This run uses the ASAP7 PDK with modified .lib files. The gates' delay, capacitance and power values were changed, so the results differ from those of the original ASAP7. The other PDK files (.lef, .gds, wire RC) are unchanged.

<file path="config.mk">
export PLATFORM = asap7
export DESIGN_NAME = fetch_aligner_flat
export DESIGN_NICKNAME = d
export VERILOG_FILES = /design/src/rtl/fetch_aligner_if.sv /design/src/rtl/fetch_aligner.sv /design/src/flat_wrapper.sv
export SDC_FILE = /design/constraint.sdc
export NUM_CORES = 1
export LEC_CHECK = 0
export ABC_AREA = 0
export ABC_CLOCK_PERIOD_IN_PS = 560
export BUFFER_PORTS_ARGS = -buffer_cell BUFx2_ASAP7_75t_R
export CAP_MARGIN = 30
export CORE_MARGIN = 1
export CORE_UTILIZATION = 41
export CORNER = TC
export DETAILED_ROUTE_END_ITERATION = 6
export PLACE_DENSITY_LB_ADDON = 0.15
export RECOVER_POWER = 25
export SYNTH_ARGS = -nofsm -noshare
export SYNTH_HDL_FRONTEND = slang
export SYNTH_SLANG_ARGS = --single-unit
export TC_NLDM_LIB_FILES = /design/modified/asap7sc7p5t_AO_RVT_TT_nldm_211120.lib /design/modified/asap7sc7p5t_INVBUF_RVT_TT_nldm_220122.lib /design/modified/asap7sc7p5t_OA_RVT_TT_nldm_211120.lib /design/modified/asap7sc7p5t_SIMPLE_RVT_TT_nldm_211120.lib /design/modified/asap7sc7p5t_SEQ_RVT_TT_nldm_220123.lib
</file>
<file path="constraint.sdc">
# times in ps, capacitances in fF
create_clock -name clk_i -period 560 [get_ports clk_i]
set_input_delay 0 -clock clk_i [delete_from_list [all_inputs] [get_ports clk_i]]
set_output_delay 0 -clock clk_i [all_outputs]
set_load 1 [all_outputs]
</file>
<file path="src/rtl/fetch_aligner_if.sv">
// Fetch aligner bus: instruction-memory request/response, decode handshake and redirect.
// master = fetch_aligner side, slave = memory/decode/branch side.
interface fetch_aligner_if;
  logic        mem_req_o;
  logic [31:0] mem_addr_o;
  logic        mem_rvalid_i;
  logic [31:0] mem_rdata_i;
  logic        instr_valid_o;
  logic        instr_ready_i;
  logic [31:0] instr_o;
  logic [31:0] instr_pc_o;
  logic        is_compressed_o;
  logic        redirect_i;
  logic [31:0] redirect_pc_i;

  modport master (
    output mem_req_o, mem_addr_o, instr_valid_o, instr_o, instr_pc_o, is_compressed_o,
    input  mem_rvalid_i, mem_rdata_i, instr_ready_i, redirect_i, redirect_pc_i
  );

  modport slave (
    input  mem_req_o, mem_addr_o, instr_valid_o, instr_o, instr_pc_o, is_compressed_o,
    output mem_rvalid_i, mem_rdata_i, instr_ready_i, redirect_i, redirect_pc_i
  );
endinterface

</file>
<file path="src/rtl/fetch_aligner.sv">
// Fetches 32-bit words and delivers one aligned (32-bit or 16-bit) instruction per handshake.
// FETCH_RVC_EN enables compressed instructions; without it every instruction is 32-bit.
module fetch_aligner #(
  parameter logic [31:0] RESET_PC = 32'h0000_0000
) (
  input logic              clk_i,
  input logic              rst_i,
  fetch_aligner_if.master  bus
);

`ifdef FETCH_RVC_EN
  localparam bit          RvcEn      = 1'b1;
  localparam logic [31:0] ResetPcEff = {RESET_PC[31:1], 1'b0};
  localparam logic        ResetSkip  = RESET_PC[1];
`else
  localparam bit          RvcEn      = 1'b0;
  localparam logic [31:0] ResetPcEff = {RESET_PC[31:2], 2'b00};
  localparam logic        ResetSkip  = 1'b0;
`endif

  typedef enum logic [1:0] {StReq, StWait, StDrop} state_e;

  state_e      state_q, state_d;
  logic [15:0] queue_q [4];
  logic [15:0] queue_d [4];
  logic [2:0]  count_q, count_d;
  logic [31:0] fetch_addr_q, fetch_addr_d;
  logic [31:0] pc_q, pc_d;
  logic        skip_q, skip_d;

  logic        compressed;
  logic        valid;
  logic        req;
  logic        push_en;
  logic [2:0]  push_n;
  logic [2:0]  pop_n;
  logic [15:0] push_lo;
  logic [31:0] target;

  // Count gate keeps is_compressed_o low while the queue is empty (incl. reset).
  assign compressed = RvcEn && (count_q != 3'd0) && (queue_q[0][1:0] != 2'b11);
  assign valid      = !bus.redirect_i && (compressed || (count_q >= 3'd2));
  assign req        = !rst_i && (state_q == StReq) && (count_q <= 3'd2) && !bus.redirect_i;
  assign push_en    = (state_q == StWait) && bus.mem_rvalid_i && !bus.redirect_i;
  assign push_n     = skip_q ? 3'd1 : 3'd2;
  assign push_lo    = skip_q ? bus.mem_rdata_i[31:16] : bus.mem_rdata_i[15:0];
  assign pop_n      = (valid && bus.instr_ready_i) ? (compressed ? 3'd1 : 3'd2) : 3'd0;
  assign target     = RvcEn ? {bus.redirect_pc_i[31:1], 1'b0} : {bus.redirect_pc_i[31:2], 2'b00};

  assign bus.mem_req_o       = req;
  assign bus.mem_addr_o      = fetch_addr_q;
  assign bus.instr_valid_o   = valid;
  assign bus.instr_o         = compressed ? {16'h0000, queue_q[0]} : {queue_q[1], queue_q[0]};
  assign bus.instr_pc_o      = pc_q;
  assign bus.is_compressed_o = compressed;

  // Queue: shift out popped halfwords, then append pushed ones behind the survivors.
  always_comb begin
    logic [2:0] idx;
    logic [2:0] base;
    logic [2:0] hi_idx;
    idx    = 3'd0;
    base   = count_q - pop_n;
    hi_idx = base + 3'd1;
    for (int i = 0; i < 4; i++) begin
      queue_d[i] = queue_q[i];
      idx        = 3'(i) + pop_n;
      if (idx < 3'd4) queue_d[i] = queue_q[idx[1:0]];
    end
    count_d = base;
    if (push_en) begin
      queue_d[base[1:0]] = push_lo;
      if (push_n == 3'd2) queue_d[hi_idx[1:0]] = bus.mem_rdata_i[31:16];
      count_d = base + push_n;
    end
    if (bus.redirect_i) count_d = 3'd0;
  end

  always_comb begin
    state_d      = state_q;
    fetch_addr_d = fetch_addr_q;
    pc_d         = pc_q;
    skip_d       = skip_q;

    if (bus.redirect_i) begin
      pc_d         = target;
      fetch_addr_d = {target[31:2], 2'b00};
      skip_d       = RvcEn && bus.redirect_pc_i[1];
    end else begin
      if (pop_n != 3'd0) pc_d = pc_q + (compressed ? 32'd2 : 32'd4);
      if (req)           fetch_addr_d = fetch_addr_q + 32'd4;
      if (push_en)       skip_d = 1'b0;
    end

    unique case (state_q)
      StReq: begin
        if (req) state_d = StWait;
      end
      StWait: begin
        if (bus.mem_rvalid_i)    state_d = StReq;
        else if (bus.redirect_i) state_d = StDrop;
      end
      StDrop: begin
        if (bus.mem_rvalid_i) state_d = StReq;
      end
      default: state_d = StReq;
    endcase
  end

  always_ff @(posedge clk_i or posedge rst_i) begin
    if (rst_i) begin
      state_q      <= StReq;
      count_q      <= 3'd0;
      fetch_addr_q <= {RESET_PC[31:2], 2'b00};
      pc_q         <= ResetPcEff;
      skip_q       <= ResetSkip;
      for (int i = 0; i < 4; i++) queue_q[i] <= 16'h0000;
    end else begin
      state_q      <= state_d;
      count_q      <= count_d;
      fetch_addr_q <= fetch_addr_d;
      pc_q         <= pc_d;
      skip_q       <= skip_d;
      for (int i = 0; i < 4; i++) queue_q[i] <= queue_d[i];
    end
  end

endmodule

</file>
<file path="src/flat_wrapper.sv">
// flat-port wrapper written by rule: the top's interface ports become plain ports
module fetch_aligner_flat 
#(
  parameter logic [31:0] RESET_PC = 32'h0000_0000
)
  (clk_i, rst_i, bus_mem_req_o, bus_mem_addr_o, bus_instr_valid_o, bus_instr_o, bus_instr_pc_o, bus_is_compressed_o, bus_mem_rvalid_i, bus_mem_rdata_i, bus_instr_ready_i, bus_redirect_i, bus_redirect_pc_i);
  fetch_aligner_if bus_i ();
  input logic clk_i;
  input logic rst_i;
  output wire logic [$bits(bus_i.mem_req_o)-1:0] bus_mem_req_o;
  output wire logic [$bits(bus_i.mem_addr_o)-1:0] bus_mem_addr_o;
  output wire logic [$bits(bus_i.instr_valid_o)-1:0] bus_instr_valid_o;
  output wire logic [$bits(bus_i.instr_o)-1:0] bus_instr_o;
  output wire logic [$bits(bus_i.instr_pc_o)-1:0] bus_instr_pc_o;
  output wire logic [$bits(bus_i.is_compressed_o)-1:0] bus_is_compressed_o;
  input wire logic [$bits(bus_i.mem_rvalid_i)-1:0] bus_mem_rvalid_i;
  input wire logic [$bits(bus_i.mem_rdata_i)-1:0] bus_mem_rdata_i;
  input wire logic [$bits(bus_i.instr_ready_i)-1:0] bus_instr_ready_i;
  input wire logic [$bits(bus_i.redirect_i)-1:0] bus_redirect_i;
  input wire logic [$bits(bus_i.redirect_pc_i)-1:0] bus_redirect_pc_i;
  assign bus_mem_req_o = bus_i.mem_req_o;
  assign bus_mem_addr_o = bus_i.mem_addr_o;
  assign bus_instr_valid_o = bus_i.instr_valid_o;
  assign bus_instr_o = bus_i.instr_o;
  assign bus_instr_pc_o = bus_i.instr_pc_o;
  assign bus_is_compressed_o = bus_i.is_compressed_o;
  assign bus_i.mem_rvalid_i = bus_mem_rvalid_i;
  assign bus_i.mem_rdata_i = bus_mem_rdata_i;
  assign bus_i.instr_ready_i = bus_instr_ready_i;
  assign bus_i.redirect_i = bus_redirect_i;
  assign bus_i.redirect_pc_i = bus_redirect_pc_i;
  fetch_aligner #(.RESET_PC(RESET_PC)) u_core (.clk_i(clk_i), .rst_i(rst_i), .bus(bus_i));
endmodule
</file>
<file path="asap7_excerpts/config.mk">
# Some lines of asap7/config.mk
# A value set with ?= is a default, which the design's own settings replace.
export DONT_USE_CELLS          = *x1p*_ASAP7* *xp*_ASAP7*
export DONT_USE_CELLS          += SDF* ICG*
export PLACE_DENSITY ?= 0.60
export MIN_ROUTING_LAYER       ?= M2
export MIN_CLK_ROUTING_LAYER   ?= M4
export MAX_ROUTING_LAYER       ?= M7
</file>
<file path="asap7_excerpts/tech.lef">
# Some lines of asap7/lef/asap7_tech_1x_201209.lef
LAYER M2
  TYPE ROUTING ;
  DIRECTION HORIZONTAL ;
  WIDTH 0.018 ;
  PITCH 0.045 0.036 ;
END M2
LAYER M3
  TYPE ROUTING ;
  DIRECTION VERTICAL ;
  PITCH 0.036 ;
  WIDTH 0.018 ;
END M3
LAYER M4
  TYPE ROUTING ;
  DIRECTION HORIZONTAL ;
  PITCH 0.048 ;
  WIDTH 0.024 ;
END M4
LAYER M5
  TYPE ROUTING ;
  DIRECTION VERTICAL ;
  PITCH 0.048 ;
  WIDTH 0.024 ;
END M5
LAYER M6
  TYPE ROUTING ;
  DIRECTION HORIZONTAL ;
  PITCH 0.064 ;
  WIDTH 0.032 ;
END M6
LAYER M7
  TYPE ROUTING ;
  DIRECTION VERTICAL ;
  PITCH 0.064 ;
  WIDTH 0.032 ;
  TYPE ROUTING ;
  DIRECTION VERTICAL ;
END M7
# Some lines of asap7/lef/asap7sc7p5t_28_R_1x_220121a.lef
SITE asap7sc7p5t
  CLASS CORE ;
  SIZE 0.054 BY 0.270 ;
END asap7sc7p5t
</file>
<file path="asap7_excerpts/setRC.tcl">
# Some lines of asap7/setRC.tcl
# Resistance in kohm and capacitance in fF, per um of wire. Final timing uses extracted values instead.
set_layer_rc -layer M2 -resistance 4.62311E-02 -capacitance 1.84542E-01
set_layer_rc -layer M3 -resistance 3.63251E-02 -capacitance 1.53955E-01
set_layer_rc -layer M4 -resistance 2.03083E-02 -capacitance 1.89434E-01
set_layer_rc -layer M5 -resistance 1.93005E-02 -capacitance 1.71593E-01
set_layer_rc -layer M6 -resistance 1.18619E-02 -capacitance 1.76146E-01
set_layer_rc -layer M7 -resistance 1.25311E-02 -capacitance 1.47030E-01
set_wire_rc -signal -resistance 3.23151E-02 -capacitance 1.73323E-01
set_wire_rc -clock -resistance 5.13971E-02 -capacitance 1.44549E-01
</file>
<file path="asap7_excerpts/modified/cells.lib">
/* Modified .lib (not the original ASAP7 values) */
/* An excerpt, not the whole library; the values are the modified ones that the flow read. It holds,
   for a selection of cell families, the type with the most instances after synthesis of the first
   run. Some cells of the worst setup path after synthesis of the first run are included. Delay
   tables are given for some arcs of that path, cut to the rows and columns near its slews and
   loads. Of an arc's conditions, only those that set its delay on the path are kept. Further tables
   are examples, with their first few index points only. Units and nominal conditions, the same in
   each file, are given once. Everything else is left out. */
/* /design/modified/asap7sc7p5t_AO_RVT_TT_nldm_211120.lib (modified) */
library (asap7sc7p5t_AO_RVT_TT_nldm_211120) {
  delay_model : table_lookup;
  capacitive_load_unit (1,ff);
  leakage_power_unit : "1pW";
  time_unit : "1ps";
  voltage_unit : "1V";
  input_threshold_pct_fall : 50;
  input_threshold_pct_rise : 50;
  nom_voltage : 0.7;
  output_threshold_pct_fall : 50;
  output_threshold_pct_rise : 50;
  slew_lower_threshold_pct_fall : 10;
  slew_lower_threshold_pct_rise : 10;
  slew_upper_threshold_pct_fall : 90;
  slew_upper_threshold_pct_rise : 90;
  lu_table_template (delay_template_7x7_x1) {
    variable_1 : input_net_transition;
    variable_2 : total_output_net_capacitance;
  }
  power_lut_template (power_template_7x7_x1) {
    variable_1 : input_transition_time;
    variable_2 : total_output_net_capacitance;
  }
  cell (AO21x1_ASAP7_75t_R) {
    area : 0.08748;
    leakage_power () {
      value : 173.506;
    }
    pin (Y) {
      direction : output;
      function : "(A1 * A2) + (B)";
      internal_power () {
        related_pin : "B";
        when : "(!A1 * !A2)";
        rise_power (power_template_7x7_x1) {
          index_1 ("5, 10");
          index_2 ("0.72, 1.44, 2.88");
          values ( \
            "0.0859112, 0.0893571, 0.0921783", \
            "0.0823752, 0.0856264, 0.0885513" \
          );
        }
      }
    }
    pin (A1) {
      direction : input;
      capacitance : 0.561585;
    }
    pin (A2) {
      direction : input;
      capacitance : 0.57572;
    }
    pin (B) {
      direction : input;
      capacitance : 0.576444;
    }
  }
  cell (AO221x1_ASAP7_75t_R) {
    area : 0.1458;
    pin (Y) {
      direction : output;
      function : "(A1 * A2) + (B1 * B2) + (C)";
      timing () {
        related_pin : "A2";
        timing_sense : positive_unate;
        timing_type : combinational;
        when : "(A1 * !B1 * !B2 * !C)";
        cell_rise (delay_template_7x7_x1) {
          index_1 ("5, 10");
          index_2 ("0.72, 1.44");
          values ( \
            "19.5655, 22.322", \
            "20.4482, 23.2191" \
          );
        }
      }
    }
    pin (A1) {
      direction : input;
      capacitance : 0.476629;
    }
    pin (A2) {
      direction : input;
      capacitance : 0.441982;
    }
    pin (B1) {
      direction : input;
      capacitance : 0.523014;
    }
    pin (B2) {
      direction : input;
      capacitance : 0.489804;
    }
    pin (C) {
      direction : input;
      capacitance : 0.486475;
    }
  }
}
/* /design/modified/asap7sc7p5t_INVBUF_RVT_TT_nldm_220122.lib (modified) */
library (asap7sc7p5t_INVBUF_RVT_TT_nldm_211120) {
  lu_table_template (delay_template_7x7_x1) {
    variable_1 : input_net_transition;
    variable_2 : total_output_net_capacitance;
  }
  power_lut_template (power_template_7x7_x1) {
    variable_1 : input_transition_time;
    variable_2 : total_output_net_capacitance;
  }
  cell (BUFx2_ASAP7_75t_R) {
    area : 0.0729;
    leakage_power () {
      value : 279.673;
    }
    pin (Y) {
      direction : output;
      function : "A";
      timing () {
        related_pin : "A";
        timing_sense : positive_unate;
        timing_type : combinational;
        cell_rise (delay_template_7x7_x1) {
          index_1 ("5, 10, 20");
          index_2 ("1.44, 2.88, 5.76");
          values ( \
            "14.5682, 17.4205, 22.5603", \
            "16.0975, 18.8898, 24.1238", \
            "18.8765, 21.6878, 26.8048" \
          );
        }
      }
      internal_power () {
        related_pin : "A";
        rise_power (power_template_7x7_x1) {
          index_1 ("5, 10, 20");
          index_2 ("1.44, 2.88, 5.76");
          values ( \
            "0.232883, 0.244019, 0.254076", \
            "0.227998, 0.23821, 0.249599", \
            "0.217832, 0.224351, 0.231663" \
          );
        }
      }
    }
    pin (A) {
      direction : input;
      capacitance : 0.641135;
    }
  }
  cell (INVx1_ASAP7_75t_R) {
    area : 0.04374;
    leakage_power () {
      value : 94.1322;
    }
    pin (Y) {
      direction : output;
      function : "!A";
      timing () {
        related_pin : "A";
        timing_sense : negative_unate;
        timing_type : combinational;
        cell_rise (delay_template_7x7_x1) {
          index_1 ("5, 10, 20");
          index_2 ("0.72, 1.44");
          values ( \
            "4.42058, 6.2984", \
            "5.56759, 7.43418", \
            "7.41965, 9.7719" \
          );
        }
      }
    }
    pin (A) {
      direction : input;
      capacitance : 0.681921;
    }
  }
}
/* /design/modified/asap7sc7p5t_OA_RVT_TT_nldm_211120.lib (modified) */
library (asap7sc7p5t_OA_RVT_TT_nldm_211120) {
  lu_table_template (delay_template_7x7_x1) {
    variable_1 : input_net_transition;
    variable_2 : total_output_net_capacitance;
  }
  cell (OA211x2_ASAP7_75t_R) {
    area : 0.11664;
    leakage_power () {
      value : 240.838;
    }
    pin (Y) {
      direction : output;
      function : "(A1 * B * C) + (A2 * B * C)";
      timing () {
        related_pin : "A1";
        timing_sense : positive_unate;
        timing_type : combinational;
        cell_rise (delay_template_7x7_x1) {
          index_1 ("5, 10");
          index_2 ("1.44, 2.88, 5.76");
          values ( \
            "20.0579, 23.25, 28.5796", \
            "21.1322, 24.3283, 29.6515" \
          );
        }
      }
    }
    pin (A1) {
      direction : input;
      capacitance : 0.522258;
    }
    pin (A2) {
      direction : input;
      capacitance : 0.553092;
    }
    pin (B) {
      direction : input;
      capacitance : 0.421379;
    }
    pin (C) {
      direction : input;
      capacitance : 0.432766;
    }
  }
}
/* /design/modified/asap7sc7p5t_SIMPLE_RVT_TT_nldm_211120.lib (modified) */
library (asap7sc7p5t_SIMPLE_RVT_TT_nldm_211120) {
  lu_table_template (delay_template_7x7_x1) {
    variable_1 : input_net_transition;
    variable_2 : total_output_net_capacitance;
  }
  cell (AND2x2_ASAP7_75t_R) {
    area : 0.08748;
    leakage_power () {
      value : 226.177;
    }
    pin (Y) {
      direction : output;
      function : "(A * B)";
      timing () {
        related_pin : "A";
        timing_sense : positive_unate;
        timing_type : combinational;
        cell_rise (delay_template_7x7_x1) {
          index_1 ("5, 10, 20");
          index_2 ("1.44, 2.88");
          values ( \
            "12.754, 15.1059", \
            "13.5491, 15.8938", \
            "15.0643, 17.405" \
          );
        }
      }
    }
    pin (A) {
      direction : input;
      capacitance : 0.579991;
    }
    pin (B) {
      direction : input;
      capacitance : 0.631586;
    }
  }
  cell (NAND2x1_ASAP7_75t_R) {
    area : 0.08748;
    leakage_power () {
      value : 111.307;
    }
    pin (Y) {
      direction : output;
      function : "(!A) + (!B)";
      timing () {
        related_pin : "A";
        timing_sense : negative_unate;
        timing_type : combinational;
        cell_rise (delay_template_7x7_x1) {
          index_1 ("5, 10, 20");
          index_2 ("0.72, 1.44");
          values ( \
            "8.30168, 10.673", \
            "9.674, 12.1232", \
            "12.6006, 15.0036" \
          );
        }
      }
    }
    pin (A) {
      direction : input;
      capacitance : 1.34665;
    }
    pin (B) {
      direction : input;
      capacitance : 1.34685;
    }
  }
  cell (NOR2x1_ASAP7_75t_R) {
    area : 0.08748;
    leakage_power () {
      value : 96.0135;
    }
    pin (Y) {
      direction : output;
      function : "(!A * !B)";
      timing () {
        related_pin : "A";
        timing_sense : negative_unate;
        timing_type : combinational;
        cell_rise (delay_template_7x7_x1) {
          index_1 ("5, 10");
          index_2 ("0.72, 1.44");
          values ( \
            "6.83716, 8.90402", \
            "7.94484, 10.028" \
          );
        }
      }
    }
    pin (A) {
      direction : input;
      capacitance : 1.38188;
    }
    pin (B) {
      direction : input;
      capacitance : 1.40371;
    }
  }
  cell (OR3x1_ASAP7_75t_R) {
    area : 0.08748;
    leakage_power () {
      value : 159.046;
    }
    pin (Y) {
      direction : output;
      function : "(A) + (B) + (C)";
    }
    pin (A) {
      direction : input;
      capacitance : 0.609254;
    }
    pin (B) {
      direction : input;
      capacitance : 0.569654;
    }
    pin (C) {
      direction : input;
      capacitance : 0.569948;
    }
  }
  cell (OR5x1_ASAP7_75t_R) {
    area : 0.11664;
    pin (Y) {
      direction : output;
      function : "(A) + (B) + (C) + (D) + (E)";
      timing () {
        related_pin : "C";
        timing_sense : positive_unate;
        timing_type : combinational;
        cell_fall (delay_template_7x7_x1) {
          index_1 ("20, 40, 80");
          index_2 ("1.44, 2.88, 5.76");
          values ( \
            "44.6149, 51.0195, 61.4545", \
            "48.0335, 54.418, 64.8589", \
            "53.771, 60.3484, 70.9012" \
          );
        }
      }
    }
    pin (A) {
      direction : input;
      capacitance : 0.532161;
    }
    pin (B) {
      direction : input;
      capacitance : 0.483757;
    }
    pin (C) {
      direction : input;
      capacitance : 0.482046;
    }
    pin (D) {
      direction : input;
      capacitance : 0.482695;
    }
    pin (E) {
      direction : input;
      capacitance : 0.521122;
    }
  }
  cell (TIEHIx1_ASAP7_75t_R) {
    area : 0.04374;
    leakage_power () {
      value : 1.4117;
    }
    pin (H) {
      direction : output;
      function : "1";
    }
  }
  cell (XNOR2x2_ASAP7_75t_R) {
    area : 0.16038;
    leakage_power () {
      value : 326.421;
    }
    pin (Y) {
      direction : output;
      function : "(A * B) + (!A * !B)";
      timing () {
        related_pin : "B";
        timing_sense : negative_unate;
        timing_type : combinational;
        when : "!A";
        cell_rise (delay_template_7x7_x1) {
          index_1 ("10, 20, 40");
          index_2 ("1.44, 2.88");
          values ( \
            "17.2477, 19.1503", \
            "18.9789, 20.8959", \
            "21.848, 23.7633" \
          );
        }
      }
    }
    pin (A) {
      direction : input;
      capacitance : 1.02129;
    }
    pin (B) {
      direction : input;
      capacitance : 0.987365;
    }
  }
}
/* /design/modified/asap7sc7p5t_SEQ_RVT_TT_nldm_220123.lib (modified) */
library (asap7sc7p5t_SEQ_RVT_TT_nldm_220123) {
  lu_table_template (delay_template_7x7) {
    variable_1 : input_net_transition;
    variable_2 : total_output_net_capacitance;
  }
  power_lut_template (passive_power_template_7x1) {
    variable_1 : input_transition_time;
  }
  cell (DFFASRHQNx1_ASAP7_75t_R) {
    area : 0.37908;
    leakage_power () {
      value : 311.639;
    }
    pin (QN) {
      direction : output;
      function : "IQN";
      timing () {
        related_pin : "CLK";
        timing_sense : non_unate;
        timing_type : rising_edge;
        cell_fall (delay_template_7x7) {
          index_1 ("5, 10, 20");
          index_2 ("2.88, 5.76, 11.52");
          values ( \
            "57.1337, 68.5485, 86.921", \
            "58.6036, 70.0183, 88.3949", \
            "61.4603, 72.877, 91.2551" \
          );
        }
      }
    }
    pin (CLK) {
      direction : input;
      capacitance : 0.536963;
      internal_power () {
        when : "(!D * !RESETN * !SETN * !QN)";
        rise_power (passive_power_template_7x1) {
          index_1 ("5, 10, 20");
          values ( \
            "0.424552, 0.419932, 0.412173" \
          );
        }
      }
    }
    pin (D) {
      direction : input;
      capacitance : 0.651548;
    }
    pin (RESETN) {
      direction : input;
      capacitance : 0.858156;
    }
    pin (SETN) {
      direction : input;
      capacitance : 1.25216;
    }
    ff (IQN,IQNN) {
      clear : "!SETN";
      clocked_on : "CLK";
      next_state : "!D";
      preset : "!RESETN";
    }
  }
}
</file>
# results with the modified .lib
; Cells and area after synthesis of the first run, for the excerpt's cell types
[synth_cell_usage]
columns = lib_cell, n, total_area_um2
row1 = DFFASRHQNx1, 128, 48.522
row2 = AO21x1, 117, 10.235
row3 = INVx1, 109, 4.768
row4 = BUFx2, 76, 5.540
row5 = NAND2x1, 44, 3.849
row6 = NOR2x1, 38, 3.324
row7 = OA211x2, 37, 4.316
row8 = OR3x1, 30, 2.624
row9 = AND2x2, 25, 2.187
row10 = XNOR2x2, 22, 3.528
row11 = AO221x1, 14, 2.041
row12 = OR5x1, 13, 1.516
row13 = TIEHIx1, 1, 0.044
row14 = types not in the excerpt (17), 108, 11.751
row15 = all cells, 762, 104.247

; Worst setup path after synthesis of the first run, arc by arc
; OpenSTA, ideal clock, no wires.
[synth_path_start]
path_type = register to register
launch_clk_at_ps = 0.0
[synth_arcs]
columns = lib_cell, arc, edge_in_out, input_transition_ps, fanout, load_fF, cell_delay_ps
row1 = DFFASRHQNx1, CLK -> QN, rise -> fall, 0.0, 7, 4.89, 63.6
row2 = OR4x1, A -> Y, fall -> fall, 43.3, 4, 3.13, 46.6
row3 = OR5x1, C -> Y, fall -> fall, 27.0, 4, 3.09, 53.0
row4 = OR4x1, D -> Y, fall -> fall, 28.9, 1, 0.88, 36.9
row5 = XNOR2x2, B -> Y, fall -> rise, 13.5, 1, 0.44, 16.5
row6 = AO221x1, A2 -> Y, rise -> rise, 4.8, 1, 0.65, 19.3
[synth_capture]
t_arrival_ps = 235.9
required_ps = 543.9
setup_slack_ps = 308.0

# results with the modified .lib
==> results.sh, run 1 <==
export IMPL_ir_worst_vdd_mv=4.20
export IMPL_relSlewSlack_pct=25.4
export IMPL_fp_dieH_um=17.9
export IMPL_die_width_um=17.9
export IMPL_async_flop_share_pct=100
export IMPL_crit_fanout=34
export IMPL_vias_per_cell=6.30
export IMPL_h_tree_depth=4
export IMPL_start_util_pct=41.9
export IMPL_dr_pass1_iters=4
export IMPL_skew_ps=5.36
export IMPL_design_area_um2=152
export IMPL_cap_violations=0
export IMPL_final_seq_area_um2=48.5
export IMPL_pin_count=168
export IMPL_dpl_instance_area_um2=120
export IMPL_ys_warn_count=1
export IMPL_dieArea_um2=322
export IMPL_root_buffer="BUFx4"
export IMPL_grt_max_degree=68
export IMPL_synth_top_cells_by_area="DFFASRHQNx1 47%, AO21x1 9.8%, BUFx2 5.3%, INVx1 4.6%, OA211x2 4.1%"
export IMPL_power_frac_seq_pct=43.3
export IMPL_dr_wl_m3_mm=1.35
export IMPL_wirelength_mm=2.68
export IMPL_drc_errors=0
export IMPL_grt_setup_unrepaired="false"
export IMPL_crit_path_start_kind="register"
export IMPL_synth_avg_cell_area_um2=0.137
export IMPL_coreArea_um2=249
export IMPL_p_int_w=0.000907
export IMPL_timing_final_crit_period_ps=313
export IMPL_numCtsBuffers=17
export IMPL_yosysTopAreaCell="DFFASRHQNx1"
export IMPL_ys_seq_area_share_pct=46.5
export IMPL_routed_via_count=9456
export IMPL_setup_viol=0
export IMPL_tns_ps=0
export IMPL_required_ps=629
export IMPL_grt_pass1_vias=8337
export IMPL_ctsHoldBuffers=227
export IMPL_arrival_ps=381
export IMPL_netlist_area_um2=104
export IMPL_grt_use_total_pct=9.71
export IMPL_cts_clk_slew_worst_paths_ps=13
export IMPL_drive_above_1_share_pct=49.3
export IMPL_ys_ff_latch=128
export IMPL_instances_no_fill=1500
export IMPL_status="finished clean"
export IMPL_ys_flop_type="DFFASRHQNx1"
export IMPL_m2Wirelength_um=987
export IMPL_wl_m4_um=267
export IMPL_wl_per_cell_um=1.79
export IMPL_num_rows=58
export IMPL_synth_cell_types=30
export IMPL_cts_setup_buffers=0
export IMPL_hold_viol=0
export IMPL_dp_final_hpwl_mm=1.66
export IMPL_multiInputGateArea_um2=45.1
export IMPL_overflow=0
export IMPL_p_per_area_mw_per_mm2=7950
export IMPL_report_final_slew_viol_count=0
export IMPL_area_growth_pct=46.0
export IMPL_cts_resized=0
export IMPL_cp_end_kind="register"
export IMPL_n_antenna_cell=0
export IMPL_p_sw_w=0.000303
export IMPL_clockBufferDepth=2
export IMPL_synth_commonest_cells="128 x DFFASRHQNx1, 117 x AO21x1, 109 x INVx1, 76 x BUFx2, 44 x NAND2x1"
export IMPL_fmax_mhz=3200
export IMPL_layout_nets=1440
export IMPL_fin_crit_sh_pct=55.8
export IMPL_yosysMostFrequentCell="DFFASRHQNx1"
export IMPL_synth_top_area_share_pct=46.5
export IMPL_drtIter0Drc=208
export IMPL_clkLatencyLatePin_ps=76
export IMPL_worstMarginPinSlew_ps=239
export IMPL_grt_pass1_wl_mm=4.07
export IMPL_crit_type="register to register"
export IMPL_hold_path_class="input port to register"
export IMPL_tritoncts="built"
export IMPL_cts_sinks=128
export IMPL_rr_worst_depth=7
export IMPL_p_sw_share_pct=25.1
export IMPL_cellLeakagePower_nw=178
export IMPL_postRouteAntennaNets=0
export IMPL_io_buffers=160
export IMPL_clkPwrFrac_pct=28.6
export IMPL_syn_inst=762
export IMPL_placed_cells=1097
export IMPL_whs_path_depth=6
export IMPL_n_fill_cell=1371
export IMPL_place_gp_congestion=0.534
export IMPL_comb_power_share_pct=28.1
## placed cells by master (no fill, tap or decap), types with 4 or more instances in the layout
master         n
NAND2x1       44
TIELOx1        5
TIEHIx1      128
DFFASRHQNx1  128
OR5x1         13
AO31x2         4
XNOR2x2       22
AO221x1       14
AND2x2        25
AO21x1       117
NOR2x1        38
OA211x2       37
INVx3          5
AND4x1        10
BUFx10        18
INVx1        109
OAI21x1        9
AND3x1         9
OR4x1         27
BUFx2        532
OR3x1         30
OA21x2        13
AO32x1        12
OR2x2         12
## state kept, by name (all words and copies together) (netlist names)
signal and cells:
u_core.count_q 2, u_core.queue_q 64, u_core.bus.mem_addr_o 30, u_core.bus.instr_pc_o 30
u_core.state_q 2
## logic make-up (layout without fill, tap and decap cells)
kind of cell    after synthesis  count (layout)  synth area share, %
simple gates                212             212                 18.8
buf+inv                     187             678                 10.1
other cells                   2             133               0.0839
flops                       128             128                 46.5
compound gates              211             211                 21.1
xor+xnor                     22              22                 3.38
## per-layer routing
metal | global-route usage [%] | share of wire (%) | up-vias
M5 | 2.60 | 3.1 | 0
M3 | 19.7 | 50 | 555
M4 | 3.49 | 9.9 | 107
M2 | 21.9 | 37 | 5135
M6 | 0 | 0 | 0
M7 | 0 | 0 | -
M1 | - | - | 3659
## power by group through the flow
stage | clock network [W] | logic [W] | registers, W
floorplan | 0 | 0.000202 | 0.000529
finish | 0.000346 | 0.000340 | 0.000524
global route | 0.000358 | 0.000355 | 0.000527
CTS | 0.000348 | 0.000315 | 0.000524
global placement | 0 | 0.000245 | 0.000531
detailed placement | 0 | 0.000248 | 0.000531
## per-stage QoR
step / hold WS [ps] / setup slack (ps) / utilization, % / power [W]
2_1_floorplan: 4.49 / 305 / - / 0.000731
3_3_place_gp: 19.7 / 249 / 48.2 / 0.000776
3_5_place_dp: 19.3 / 248 / 48.4 / 0.000779
4_1_cts: -55.0 / 232 / 57.0 / 0.00119
5_1_grt: 0.514 / 235 / 61.2 / 0.00124
6_report: 1.20 / 247 / 61.2 / 0.00121
## critical path: stages, from the launching register on
cell	delay [ps]
DFFASRHQNx1	67
AOI21x1	27
AO21x1	23
AND3x1	56
BUFx3	69
NOR2x1	17
AO21x1	19
BUFx2	16
## layout make-up
cell class              count  area share, %
repair buffers            537           26.0
clock buffers              21           2.71
flip-flops and latches    128           31.9
inverters                 109           3.13
multi-input cells         445           29.6
well taps                 116           2.22
tie cells                 133           3.82
clock inverters            11          0.623
## worst paths after layout
kind	from	to	slack, ps
setup reg to reg	u_core.count_q[1]$_DFF_PP0_	u_core.queue_q[29]$_DFFE_PP0P_	247
hold reg to reg	u_core.bus.instr_pc_o[31]$_DFFE_PP0P_	u_core.bus.instr_pc_o[31]$_DFFE_PP0P_	60
hold / removal	bus_redirect_pc_i[27]	u_core.bus.instr_pc_o[27]$_DFFE_PP0P_	1
max in group asynchronous	rst_i	u_core.queue_q[31]$_DFFE_PP0P_	336
min in group asynchronous	rst_i	u_core.queue_q[18]$_DFFE_PP0P_	7
setup / recovery	u_core.count_q[1]$_DFF_PP0_	u_core.queue_q[29]$_DFFE_PP0P_	247
No activity file was read; power rests on OpenSTA's default activity.
==> run 2: changes to the inputs <==
--- a/config.mk
+++ b/config.mk
@@ -6,7 +6,7 @@
 export NUM_CORES = 1
 export LEC_CHECK = 0
 export ABC_AREA = 0
-export ABC_CLOCK_PERIOD_IN_PS = 560
+export ABC_CLOCK_PERIOD_IN_PS = 290
 export BUFFER_PORTS_ARGS = -buffer_cell BUFx2_ASAP7_75t_R
 export CAP_MARGIN = 30
 export CORE_MARGIN = 1
==> constraint.sdc (replaced) <==
# times in ps, capacitances in fF
create_clock -name clk_i -period 290 [get_ports clk_i]
set_input_delay 0 -clock clk_i [delete_from_list [all_inputs] [get_ports clk_i]]
set_output_delay 0 -clock clk_i [all_outputs]
set_load 1 [all_outputs]
# results with the modified .lib
==> run 2 against run 1 <==
Via count grew 0.44%; clock skew grew 0.19 ps; first-iteration DRC count shrank 6.7%; global-route usage grew 0.16 points; fmax grew 11%; register-to-register slack lost 240 ps; sequential power grew 93%; clock-buffer cell count grew 1; cell area is essentially flat; die area is the same; combinational power grew 93%; largest power group unchanged; highest routed layer unchanged.
==> results.sh, run 2 (synthesis gave the netlist of run 1 again) <==
export IMPL_rr_worst_depth=6
export IMPL_dieArea_um2=322
export IMPL_use_m4_pct=2.87
export IMPL_arrival_ps=340
export IMPL_dp_final_hpwl_mm=1.70
export IMPL_grt_pass1_wl_mm=4.13
export IMPL_cap_violations=0
export IMPL_wl_m4_um=261
export IMPL_wl_per_cell_um=1.81
export IMPL_ir_worst_vdd_mv=7.36
export IMPL_n_antenna_cell=0
export IMPL_worstMarginPinSlew_ps=287
export IMPL_path_cells="OR4x1, OR4x1, OR4x1, OAI21x1, AO31x2, BUFx2"
export IMPL_pin_count=168
export IMPL_tns_ps=0
export IMPL_placed_cells=1111
export IMPL_cts_clk_slew_worst_paths_ps=14
export IMPL_report_final_slew_viol_count=0
export IMPL_final_seq_area_um2=48.5
export IMPL_skew_ps=5.55
export IMPL_dpl_instance_area_um2=121
export IMPL_h_tree_depth=4
export IMPL_crit_path_start_kind="register"
export IMPL_io_buffers=160
export IMPL_largest_reg_flops=64
export IMPL_root_buffer="BUFx4"
export IMPL_n_fill_cell=1335
export IMPL_wirelength_mm=2.71
export IMPL_layout_nets=1436
export IMPL_final_common_cell="BUFx2"
export IMPL_clkLatencyLatePin_ps=76
export IMPL_grt_setup_unrepaired="false"
export IMPL_timing_final_crit_period_ps=281
export IMPL_place_gp_congestion=0.538
export IMPL_regMostFlops="u_core.queue_q"
export IMPL_grt_pass1_vias=8432
export IMPL_post_place_ws_ps=19.7
export IMPL_crit_type="register to register"
export IMPL_post_route_util_pct=61.2
export IMPL_path_common_cell="OR4x1"
export IMPL_final_cell_mix="516 x BUFx2, 128 x DFFASRHQNx1, 128 x TIEHIx1, 117 x AO21x1, 109 x INVx1"
export IMPL_hold_path_class="input port to register"
export IMPL_status="finished clean"
export IMPL_start_util_pct=41.9
export IMPL_whs_path_depth=5
export IMPL_grt_busiest_layer="M2"
export IMPL_p_per_area_mw_per_mm2=15400
export IMPL_required_ps=348
export IMPL_setup_viol=0
export IMPL_gr_usage_m2_pct=22.3
export IMPL_cellLeakagePower_nw=180
export IMPL_routed_via_count=9498
export IMPL_coreArea_um2=249
export IMPL_m3_usage_pct=20.4
export IMPL_grt_use_total_pct=9.87
export IMPL_drc_errors=0
export IMPL_fmax_mhz=3550
export IMPL_fp_dieH_um=17.9
export IMPL_max_stage_delay_ps=62
export IMPL_grt_max_degree=59
export IMPL_crit_slowest_cell="DFFASRHQNx1"
export IMPL_num_rows=58
export IMPL_vias_per_cell=6.35
export IMPL_cp_end_kind="register"
export IMPL_cts_sinks=128
export IMPL_design_area_um2=152
export IMPL_m2Wirelength_um=987
export IMPL_dr_pass1_iters=3
export IMPL_layout_setup_ws_ps=8.70
export IMPL_instances_no_fill=1496
export IMPL_crit_fanout=8
export IMPL_cp_top_family="simple AND/OR/NAND/NOR gates"
export IMPL_area_growth_pct=46.0
export IMPL_fin_crit_sh_pct=97.0
export IMPL_overflow=0
export IMPL_hold_viol=0
export IMPL_cp_buffers_inverters=1
export IMPL_multiInputGateArea_um2=45.1
export IMPL_relSlewSlack_pct=10.2
export IMPL_critical_path_cell_count=6
export IMPL_drive_above_1_share_pct=49.2
export IMPL_die_width_um=17.9
export IMPL_clockBufferDepth=2
export IMPL_tritoncts="built"
export IMPL_dr_wl_m3_mm=1.38
export IMPL_numCtsBuffers=17
export IMPL_drtIter0Drc=194
export IMPL_postRouteAntennaNets=0
run 2: cell count changes in the layout (fill, tap and decap cells not counted), sizes merged:
cell  previous run  this run
INV            120       119
BUF            558       555
run 2: area by class of cell:
type | instances | share of cell area [%]
tie cells | 133 | 3.82
inverters | 109 | 3.13
well taps | 116 | 2.22
clock inverters | 10 | 0.594
repair buffers | 533 | 25.9
clock buffers | 22 | 2.78
multi-input cells | 445 | 29.6
flip-flops and latches | 128 | 31.9
run 2: tightest hold or removal path: stages:
cell and delay, ps:
BUFx2 12, BUFx2 20, BUFx2 17, INVx1 19, OA21x2 20
run 2: through the flow:
stage                     hold slack [ps]  total power [W]
after floorplan                      4.49          0.00141
after global placement               20.1          0.00151
after detailed placement             19.8          0.00151
after CTS                           -54.6          0.00230
after global routing                0.404          0.00240
final                                2.66          0.00234
run 2: what timing repair did:
item                                   in CTS  in global routing
endpoints found under the hold margin     174                104
setup endpoints to repair                   0                  0
hold buffers                              229                124
setup buffers                               0                  0
gates resized for setup                     0                  0
run 2: worst paths after layout:
kind | startpoint | endpoint | slack (ps)
max | u_core.bus.mem_addr_o[3]$_DFFE_PP0P_ | u_core.bus.mem_addr_o[24]$_DFFE_PP0P_ | 9
min | bus_redirect_i | u_core.count_q[1]$_DFF_PP0_ | 3
max reg2reg | u_core.bus.mem_addr_o[3]$_DFFE_PP0P_ | u_core.bus.mem_addr_o[24]$_DFFE_PP0P_ | 9
min reg2reg | u_core.bus.instr_pc_o[31]$_DFFE_PP0P_ | u_core.bus.instr_pc_o[31]$_DFFE_PP0P_ | 60
max in group asynchronous | rst_i | u_core.bus.instr_pc_o[14]$_DFFE_PP0P_ | 163
min in group asynchronous | rst_i | u_core.count_q[2]$_DFF_PP0_ | 19
run 2: per-layer routing:
layer	part of all wire (%)	vias to the layer above
M7	0	-
M6	0	0
M5	3.3	0
M4	9.6	98
M3	51	594
M2	36	5155
M1	-	3651
run 2: where the power goes:
part / internal, W / switching, W / leakage, nW
logic: 0.000403 / 0.000253 / 140
registers: 0.000936 / 0.0000726 / 24.9
clock network: 0.000416 / 0.000260 / 14.8
total: 0.00175 / 0.000585 / 180
==> run 3: changes to the inputs <==
--- a/config.mk
+++ b/config.mk
@@ -7,7 +7,7 @@
 export LEC_CHECK = 0
 export ABC_AREA = 0
 export ABC_CLOCK_PERIOD_IN_PS = 290
-export BUFFER_PORTS_ARGS = -buffer_cell BUFx2_ASAP7_75t_R
+export BUFFER_PORTS_ARGS = -buffer_cell BUFx4_ASAP7_75t_R
 export CAP_MARGIN = 30
 export CORE_MARGIN = 1
 export CORE_UTILIZATION = 41
# results with the modified .lib
==> run 3 against run 2 <==
Clock skew increased by 0.18 ps; critical path type unchanged; clock-buffer cell count unchanged; highest routed layer unchanged; critical endpoint is now u_core.bus.mem_addr_o[23]$_DFFE_PP0P_; fmax decreased by 0.86%; non-clock buffer count fell by 36; sequential share of layout area down 0.46 points; worst setup slack lost 2.4 ps.
==> results.sh, run 3 (synthesis gave the netlist of run 1 again) <==
export IMPL_crit_type="register to register"
export IMPL_postRouteAntennaNets=0
export IMPL_place_gp_congestion=0.542
export IMPL_p_per_area_mw_per_mm2=15500
export IMPL_tritoncts="built"
export IMPL_area_growth_pct=48.1
export IMPL_regMostFlops="u_core.queue_q"
export IMPL_cts_clk_slew_worst_paths_ps=14
export IMPL_layout_setup_ws_ps=6.26
export IMPL_overflow=0
export IMPL_drtIter0Drc=243
export IMPL_grt_pass1_wl_mm=4.06
export IMPL_hold_viol=0
export IMPL_cts_sinks=128
export IMPL_crit_fanout=8
export IMPL_placed_cells=1112
export IMPL_wl_m4_um=263
export IMPL_instances_no_fill=1460
export IMPL_fmax_mhz=3520
export IMPL_grt_pass1_vias=8373
export IMPL_start_util_pct=41.9
export IMPL_dp_final_hpwl_mm=1.70
export IMPL_relSlewSlack_pct=28.4
export IMPL_wl_per_cell_um=1.80
export IMPL_drive_above_1_share_pct=47.8
export IMPL_largest_reg_flops=64
export IMPL_timing_final_crit_period_ps=284
export IMPL_die_width_um=17.9
export IMPL_wirelength_mm=2.62
export IMPL_report_final_slew_viol_count=0
export IMPL_final_seq_area_um2=48.5
export IMPL_n_antenna_cell=0
export IMPL_cap_violations=0
export IMPL_grt_setup_unrepaired="false"
export IMPL_final_cell_mix="318 x BUFx2, 161 x BUFx4, 128 x DFFASRHQNx1, 128 x TIEHIx1, 117 x AO21x1"
export IMPL_clockBufferDepth=2
export IMPL_hold_path_class="input port to register"
export IMPL_grt_max_degree=60
export IMPL_crit_path_start_kind="register"
export IMPL_coreArea_um2=249
export IMPL_status="finished clean"
export IMPL_ir_worst_vdd_mv=7.64
export IMPL_skew_ps=5.73
export IMPL_dr_pass1_iters=4
export IMPL_h_tree_depth=4
export IMPL_cp_end_kind="register"
export IMPL_io_buffers=160
export IMPL_n_fill_cell=1305
export IMPL_tns_ps=0
export IMPL_numCtsBuffers=17
export IMPL_num_rows=58
export IMPL_cellLeakagePower_nw=193
export IMPL_post_place_ws_ps=20.6
export IMPL_dr_wl_m3_mm=1.30
export IMPL_layout_nets=1400
export IMPL_total_power_w=0.00240
export IMPL_root_buffer="BUFx4"
export IMPL_m2Wirelength_um=957
export IMPL_dieArea_um2=322
export IMPL_fin_crit_sh_pct=97.8
export IMPL_worstMarginPinSlew_ps=229
export IMPL_grt_use_total_pct=9.67
export IMPL_clkLatencyLatePin_ps=76
export IMPL_regToRegSetupSlack_ps=6
export IMPL_multiInputGateArea_um2=45.1
export IMPL_vias_per_cell=6.36
export IMPL_required_ps=348
export IMPL_drc_errors=0
export IMPL_routed_via_count=9287
export IMPL_final_common_cell="BUFx2"
export IMPL_fp_dieH_um=17.9
export IMPL_pin_count=168
export IMPL_setup_viol=0
export IMPL_arrival_ps=342
[run 3: cell count changes in the layout (fill, tap and decap cells not counted)]
cell    delta
BUFx24     +1
BUFx6f     -1
INVx5      +2
BUFx2    -198
INVx3      -1
INVx6      -1
BUFx3      +3
BUFx8      +1
BUFx4    +160
BUFx10     -2
[run 3: path summary, 6_finish.rpt]
path,start,end,cells past startpoint
worst min-delay path,bus_redirect_pc_i[17],u_core.bus.mem_addr_o[17]$_DFFE_PP0P_,6
max in group asynchronous,rst_i,u_core.queue_q[13]$_DFFE_PP0P_,7
worst max register to register,u_core.bus.mem_addr_o[3]$_DFFE_PP0P_,u_core.bus.mem_addr_o[23]$_DFFE_PP0P_,6
worst max-delay path,u_core.bus.mem_addr_o[3]$_DFFE_PP0P_,u_core.bus.mem_addr_o[23]$_DFFE_PP0P_,6
worst min register to register,u_core.bus.instr_pc_o[31]$_DFFE_PP0P_,u_core.bus.instr_pc_o[31]$_DFFE_PP0P_,2
min in group asynchronous,rst_i,u_core.bus.mem_addr_o[8]$_DFFE_PP0P_,6
[run 3: layer usage]
| metal | GRT usage [%] | share of wire (%) | vias to the layer above |
|---|---|---|---|
| M7 | 0 | 0 | - |
| M4 | 3.37 | 10 | 107 |
| M3 | 19.5 | 50 | 560 |
| M1 | - | - | 3579 |
| M5 | 3.06 | 3.9 | 0 |
| M2 | 21.5 | 36 | 5041 |
| M6 | 0 | 0 | 0 |
[run 3: worst max-delay path: stages (launching register included)]
cell and delay (ps):
DFFASRHQNx1 61, OR4x1 48, OR4x1 59, OR4x1 50, XNOR2x2 19, AO21x1 13
BUFx2 14
[run 3: timing repair]
action	4_1_cts	5_1_grt
resized for setup	0	0
setup endpoints to repair	0	2
hold endpoints to repair	185	108
setup buffers	0	1
hold buffers	230	85
[run 3: per-stage QoR]
step | instance area, µm² | util, % | hold WS, ps
2_1_floorplan | 110 | - | 4.49
3_3_place_gp | 126 | 50.9 | 25.4
3_5_place_dp | 126 | 50.9 | 25.6
4_1_cts | 148 | 59.7 | -46.2
5_1_grt | 154 | 62.1 | 0.00872
6_report | 154 | 62.1 | 2.25
[run 3: layout make-up]
class / count / share of cell area (%)
tie cells: 133 / 3.77
well taps: 116 / 2.19
clock buffers: 22 / 2.72
inverters: 109 / 3.09
multi-input cells: 445 / 29.2
repair buffers: 497 / 27.0
flip-flops and latches: 128 / 31.4
clock inverters: 10 / 0.595
[run 3: power breakdown]
group          switching, W  leakage, nW  total, W  internal, W
Sequential        0.0000715         24.9   0.00101     0.000936
Clock              0.000257         14.7  0.000669     0.000412
Combinational      0.000250          153  0.000723     0.000473
Total              0.000578          193   0.00240      0.00182
